<file path="src/rtl/seg_pkg.sv">
// Shared constants for the 7-segment scan driver: active-high glyph table,
// the all-off segment value and the output polarity helper.
package seg_pkg;

    localparam logic [6:0] SEG_OFF = 7'h00;

    // Bit order g f e d c b a, active-high.
    localparam logic [6:0] GLYPH [16] = '{
        7'h3F, 7'h06, 7'h5B, 7'h4F,
        7'h66, 7'h6D, 7'h7D, 7'h07,
        7'h7F, 7'h6F, 7'h77, 7'h7C,
        7'h39, 7'h5E, 7'h79, 7'h71
    };

    function automatic logic [6:0] polarity(input logic [6:0] x, input logic active_low);
        return x ^ {7{active_low}};
    endfunction

endpackage

</file>
<file path="src/rtl/seg_glyph_dec.sv">
// Combinational hex nibble to active-high 7-segment glyph, with a dark override.
module seg_glyph_dec
    import seg_pkg::*;
(
    input  logic [3:0] nibble_i,
    input  logic       dark_i,
    output logic [6:0] glyph_o
);

    always_comb begin
        glyph_o = dark_i ? SEG_OFF : GLYPH[nibble_i];
    end

endmodule

</file>
<file path="src/rtl/seg_scan_driver.sv">
// Time-multiplexed multi-digit 7-segment driver with a frame-synchronous shadow
// register, leading-zero suppression, per-digit blanking and a ghosting guard cycle.
module seg_scan_driver
    import seg_pkg::*;
#(
    parameter int DIGITS     = 8,
    parameter int SCAN_DIV   = 1000,
    parameter bit ACTIVE_LOW = 1'b1
) (
    input  logic                  clk,
    input  logic                  rst_n,
    input  logic                  en,
    input  logic                  load,
    input  logic [4*DIGITS-1:0]   data,
    input  logic [DIGITS-1:0]     dp_in,
    input  logic [DIGITS-1:0]     blank_in,
    input  logic                  lz_en,
    output logic                  pending,
    output logic [6:0]            seg_o,
    output logic                  dp_o,
    output logic [DIGITS-1:0]     an_o
);

    localparam int DW = (SCAN_DIV > 1) ? $clog2(SCAN_DIV) : 1;
    localparam int IW = (DIGITS > 1) ? $clog2(DIGITS) : 1;
    localparam logic [DW-1:0] DIV_LAST = DW'(SCAN_DIV - 1);
    localparam logic [IW-1:0] IDX_LAST = IW'(DIGITS - 1);
    localparam logic [DIGITS-1:0] AN_OFF = {DIGITS{ACTIVE_LOW}};
    localparam logic [6:0] SEG_OFF_PIN = {7{ACTIVE_LOW}};

    logic [DW-1:0]         div_q, div_d;
    logic [IW-1:0]         idx_q, idx_d;
    logic [4*DIGITS-1:0]   sh_data_q, act_data_q;
    logic [DIGITS-1:0]     sh_dp_q, sh_blank_q, act_dp_q, act_blank_q;
    logic                  pending_q, pending_d;
    logic [6:0]            seg_q, seg_d;
    logic                  dp_q, dp_d;
    logic [DIGITS-1:0]     an_q, an_d;

    logic                  tc, commit;
    logic [3:0]            cur_nib;
    logic                  cur_dp, cur_blank, lead_zero, dark;
    logic [6:0]            glyph;
    logic [DIGITS-1:0]     an_hot;

    always_comb begin
        tc        = (div_q == DIV_LAST);
        commit    = tc && (idx_q == IDX_LAST) && pending_q;
        div_d     = tc ? '0 : div_q + 1'b1;
        idx_d     = idx_q;
        if (tc) begin
            idx_d = (idx_q == IDX_LAST) ? '0 : idx_q + 1'b1;
        end
        // A load coinciding with a commit keeps pending set for the next frame.
        pending_d = load ? 1'b1 : (commit ? 1'b0 : pending_q);
    end

    always_comb begin
        cur_nib   = 4'h0;
        cur_dp    = 1'b0;
        cur_blank = 1'b0;
        lead_zero = 1'b1;
        for (int i = 0; i < DIGITS; i++) begin
            if (idx_q == IW'(i)) begin
                cur_nib   = act_data_q[4*i +: 4];
                cur_dp    = act_dp_q[i];
                cur_blank = act_blank_q[i];
            end
            if (i >= int'(idx_q) && act_data_q[4*i +: 4] != 4'h0) begin
                lead_zero = 1'b0;
            end
        end
        dark = cur_blank || (lz_en && (idx_q != '0) && lead_zero);
    end

    seg_glyph_dec u_dec (
        .nibble_i (cur_nib),
        .dark_i   (dark),
        .glyph_o  (glyph)
    );

    always_comb begin
        an_hot = DIGITS'(1) << idx_q;
        seg_d  = SEG_OFF_PIN;
        dp_d   = ACTIVE_LOW;
        an_d   = AN_OFF;
        if (en) begin
            seg_d = polarity(glyph, ACTIVE_LOW);
            dp_d  = (cur_dp && !dark) ^ ACTIVE_LOW;
            // div == 0 is the guard cycle: no anode while segments settle.
            if (div_q != '0) begin
                an_d = an_hot ^ AN_OFF;
            end
        end
    end

    always_ff @(posedge clk or negedge rst_n) begin
        if (!rst_n) begin
            div_q       <= '0;
            idx_q       <= '0;
            sh_data_q   <= '0;
            sh_dp_q     <= '0;
            sh_blank_q  <= '0;
            act_data_q  <= '0;
            act_dp_q    <= '0;
            act_blank_q <= '0;
            pending_q   <= 1'b0;
            seg_q       <= SEG_OFF_PIN;
            dp_q        <= ACTIVE_LOW;
            an_q        <= AN_OFF;
        end else begin
            div_q     <= div_d;
            idx_q     <= idx_d;
            pending_q <= pending_d;
            seg_q     <= seg_d;
            dp_q      <= dp_d;
            an_q      <= an_d;
            if (commit) begin
                act_data_q  <= sh_data_q;
                act_dp_q    <= sh_dp_q;
                act_blank_q <= sh_blank_q;
            end
            if (load) begin
                sh_data_q  <= data;
                sh_dp_q    <= dp_in;
                sh_blank_q <= blank_in;
            end
        end
    end

    assign pending = pending_q;
    assign seg_o   = seg_q;
    assign dp_o    = dp_q;
    assign an_o    = an_q;

endmodule

</file>
<file path="config.mk">
export PLATFORM = asap7
export DESIGN_NAME = seg_scan_driver
export DESIGN_NICKNAME = d
export VERILOG_FILES = /design/src/rtl/seg_pkg.sv /design/src/rtl/seg_glyph_dec.sv /design/src/rtl/seg_scan_driver.sv
export SDC_FILE = /design/constraint.sdc
export NUM_CORES = 1
export LEC_CHECK = 0
export ABC_AREA = 1
export BUFFER_PORTS_ARGS = -buffer_cell BUFx4_ASAP7_75t_R
export CAP_MARGIN = 20
export CORE_MARGIN = 2
export CORE_UTILIZATION = 35
export CORNER = WC
export CTS_CLUSTER_DIAMETER = 8
export DETAILED_ROUTE_END_ITERATION = 8
export PLACE_DENSITY = 0.64
export SYNTH_ARGS = -nofsm -noshare
export SYNTH_HDL_FRONTEND = slang
export SYNTH_SLANG_ARGS = --single-unit
</file>
<file path="constraint.sdc">
# times in ps, capacitances in fF
create_clock -name clk -period 430 [get_ports clk]
set_input_delay 129 -clock clk [delete_from_list [all_inputs] [get_ports clk]]
set_output_delay 129 -clock clk [all_outputs]
set_load 2 [all_outputs]
</file>
==> impl_metrics.tcl <==
set metrics [dict create \
    outcome "finished with violations" \
    violations "setup timing" \
    critPathMostFrequentCell "NAND2x2" \
    ys_types 33 \
    die_area_um2 418 \
    finalNonFillerCells 1049 \
    initial_core_util_pct 35.7 \
    path_max_fanout 6 \
    grt_max_degree 46 \
    post-route-min-period_ps 475 \
    m3_usage_pct 10.9 \
    dpl.hpwl_um 1440 \
    drv_slew 0 \
    async_flop_share_pct 100 \
    dpl-instance-area_um2 116 \
    cts_tree "done" \
    ff2ff_path_depth 11 \
    via_per_inst 5.92 \
    drv_cap 0 \
    area_growth_pct 35.6 \
    fin_hold_ws_ps 18.3 \
    overflow 0 \
    timing.fmax_mhz 2110 \
    rows 60 \
    grt_usage_pct 5.69 \
    cts.sinks 126 \
    seq_area_um2 47.8 \
    rsz0062_at_grt "true" \
    via_count 6206 \
    worstSetupPathType "flip-flop to flip-flop" \
    slowest_stage "DFFASRHQNx1" \
    fillCellCount 1313 \
    p_seq_share_pct 38.6 \
    dp_cells 1003 \
    p_leak_nw 1590 \
    netlist_area_um2 94.6 \
    regToRegSetupSlack_ps -45 \
    rr_startpoint "idx_q[0]$_DFFE_PN0P_" \
    htree_levels 4 \
    clkPwrFrac_pct 52.8 \
    avgRoutedWirePerCell_um 1.79 \
    comb_power_share_pct 8.7 \
    synth-seq-area-share_pct 50.5 \
    coreArea_um2 265 \
    power_mw 0.535 \
    endpoint_kind "flip-flop" \
    skew_ps 7.95 \
    crit_path_max_incr_delay_ps 118 \
    grt_pass1_vias 5949 \
    num_io_pins 70 \
    fin_nets 969 \
    cts_buffer_depth 2 \
    path_cells "INVx2 -> BUFx6f -> NOR2x2 -> BUFx3 -> NAND3x1 -> NAND2x1 -> NOR2x1 -> NAND2x2 -> OAI21x1 -> OR2x2 -> NAND2x2" \
    postLayoutCellArea_um2 128 \
    relSlewSlack_pct 60.2 \
    gp_congestion 0.554 \
    grt_pass1_wl_um 3040 \
    swShare_pct 28.2 \
    startpoint "idx_q[0]$_DFFE_PN0P_" \
    diodes 0 \
    tightest_slew_ps 127 \
    clock_latency_ps 125 \
    root_buffer "BUFx4" \
    dr.pass1.iters 4 \
    final_util_pct 48.4 \
    r2r-end "seg_o[1]$_DFF_PN1_" \
    cts_buffers 17 \
    use_m2_pct 13.1 \
    die_h_um 20.4 \
    die_w_um 20.4 \
    fin_crit_sh_pct 110 \
    drt_iter0_markers 144 \
    p_int_mw 0.383 \
    hold_class "input port to async pin" \
    setup_viol 57 \
    synthCells 632 \
    synth-seq-cells 126 \
    drive_above_1_share_pct 30.8 \
    ant_nets 0 \
    syn_avg_cell_area_um2 0.150 \
    grt_util_m4_pct 2.13 \
    drcViolationCount 0 \
    finalHoldViolCount 0 \
    cp.required_ps 521 \
    multi_input_comb_area_um2 42.9 \
    power.density_mw_per_mm2 4170 \
    io_buffers 69 \
    cp.arrival_ps 566 \
    vdd_ir_drop_max_mv 1.87 \
    grt.busiest_layer "M2" \
    setup_slack_ps -44.9 \
    p_switching_mw 0.151 \
    synth_ff_type "DFFASRHQNx1" \
    ys_warn_count 1 \
    clk_pin_slew_ps 22 \
    drt_wl_total_um 1880 \
    cp-start-kind "flip-flop" \
]
[cells in the final DEF, fill, tap and decap left out, drive strengths merged]
cell type / count
OR2: 3
AOI22: 2
AND3: 6
TIEHI: 126
AOI21: 6
AOI221: 1
OAI21: 70
OA211: 1
OR4: 2
OAI22: 7
OA21: 4
AO21: 59
NAND2: 99
INV: 102
AND4: 3
OR3: 3
DFFASRHQN: 126
XOR2: 4
AND2: 5
NAND3: 19
NOR3: 9
BUF: 188
AND5: 1
NOR2: 83
[Yosys cell counts, types with 6 or more instances]
| library cell | count | area share [%] |
|---|---|---|
| AND3x1 | 6 | 0.56 |
| NAND2x1 | 92 | 8.5 |
| AO21x1 | 59 | 5.5 |
| BUFx6f | 7 | 1.1 |
| NOR2x1 | 79 | 7.3 |
| OAI21x1 | 70 | 8.6 |
| AOI21x1 | 6 | 0.74 |
| BUFx2 | 13 | 1.0 |
| NAND3x1 | 19 | 3.2 |
| NAND2x2 | 7 | 1.1 |
| OAI22x1 | 7 | 1.1 |
| DFFASRHQNx1 | 126 | 51 |
| NOR3x1 | 9 | 1.5 |
| INVx1 | 86 | 4.0 |
[repair_timing]
item                                    CTS  global route
cloned                                    6             0
endpoints found under the setup margin   57            59
pin swaps                                16             3
hold endpoints to repair                  0             0
hold buffers                              0             0
resized for setup                        78            25
setup buffers                             7             3
[state kept, by name, summed over array words and instances, names as in the netlist]
register     cells
act_blank_q      8
act_data_q      32
act_dp_q         8
an_o             8
div_q           10
dp_o             1
idx_q            3
pending          1
seg_o            7
sh_blank_q       8
sh_data_q       32
sh_dp_q          8
[metal layers]
layer | vias to the layer above | routed length [um]
M1 | 2440 | -
M2 | 3461 | 758
M3 | 254 | 904
M4 | 51 | 147
M5 | 0 | 65
M6 | 0 | 0
M7 | - | 0
[power groups by stage]
stage | sequential [mW] | clock, mW | combinational [mW]
final | 0.206 | 0.282 | 0.0464
after global placement | 0.210 | 0 | 0.0459
after floorplan | 0.209 | 0 | 0.0266
after detailed placement | 0.211 | 0 | 0.0461
after global routing | 0.207 | 0.295 | 0.0496
after CTS | 0.207 | 0.286 | 0.0466
[layout make-up]
class	instances	area share (%)
clock buffer	21	3.20
clock inverter	11	0.773
inverter	91	3.25
multi-input combinational	387	33.5
sequential	126	37.3
tap	120	2.73
tie	126	4.30
timing repair buffer	167	15.0
[kinds of logic after synthesis]
kind of cell,count (synthesis),synth area share [%]
AND/OR/NAND/NOR,233,24.5
flip-flops,126,50.5
XOR/XNOR,4,0.678
AO/OA/AOI/OAI,150,17.0
other,1,0.0463
buffers and inverters,118,7.28
[worst max path at each step]
stage / slack [ps] / end / cells past startpoint
after floorplan: -44 / seg_o[1]$_DFF_PN1_ / 9
after global placement: -51 / seg_o[3]$_DFF_PN1_ / 8
after detailed placement: -53 / seg_o[3]$_DFF_PN1_ / 8
after CTS: -46 / seg_o[1]$_DFF_PN1_ / 11
after global routing: -63 / seg_o[1]$_DFF_PN1_ / 11
final: -45 / seg_o[1]$_DFF_PN1_ / 11
[worst max-delay path: cells and delay by family, from the launching register on]
kind / cells / cell delay (ps)
AND/OR/NAND/NOR: 7 / 191
flip-flops: 1 / 117
AO/OA/AOI/OAI: 1 / 29
buffers and inverters: 3 / 103
[metrics by stage]
step / setup TNS [ps] / worst slack, ps
2_1_floorplan: -488 / -44.2
3_3_place_gp: -535 / -50.8
3_5_place_dp: -573 / -52.8
4_1_cts: -1064 / -46.3
5_1_grt: -2069 / -63.4
6_report: -1182 / -44.9
Note: power is estimated with default switching activity, not from simulation.
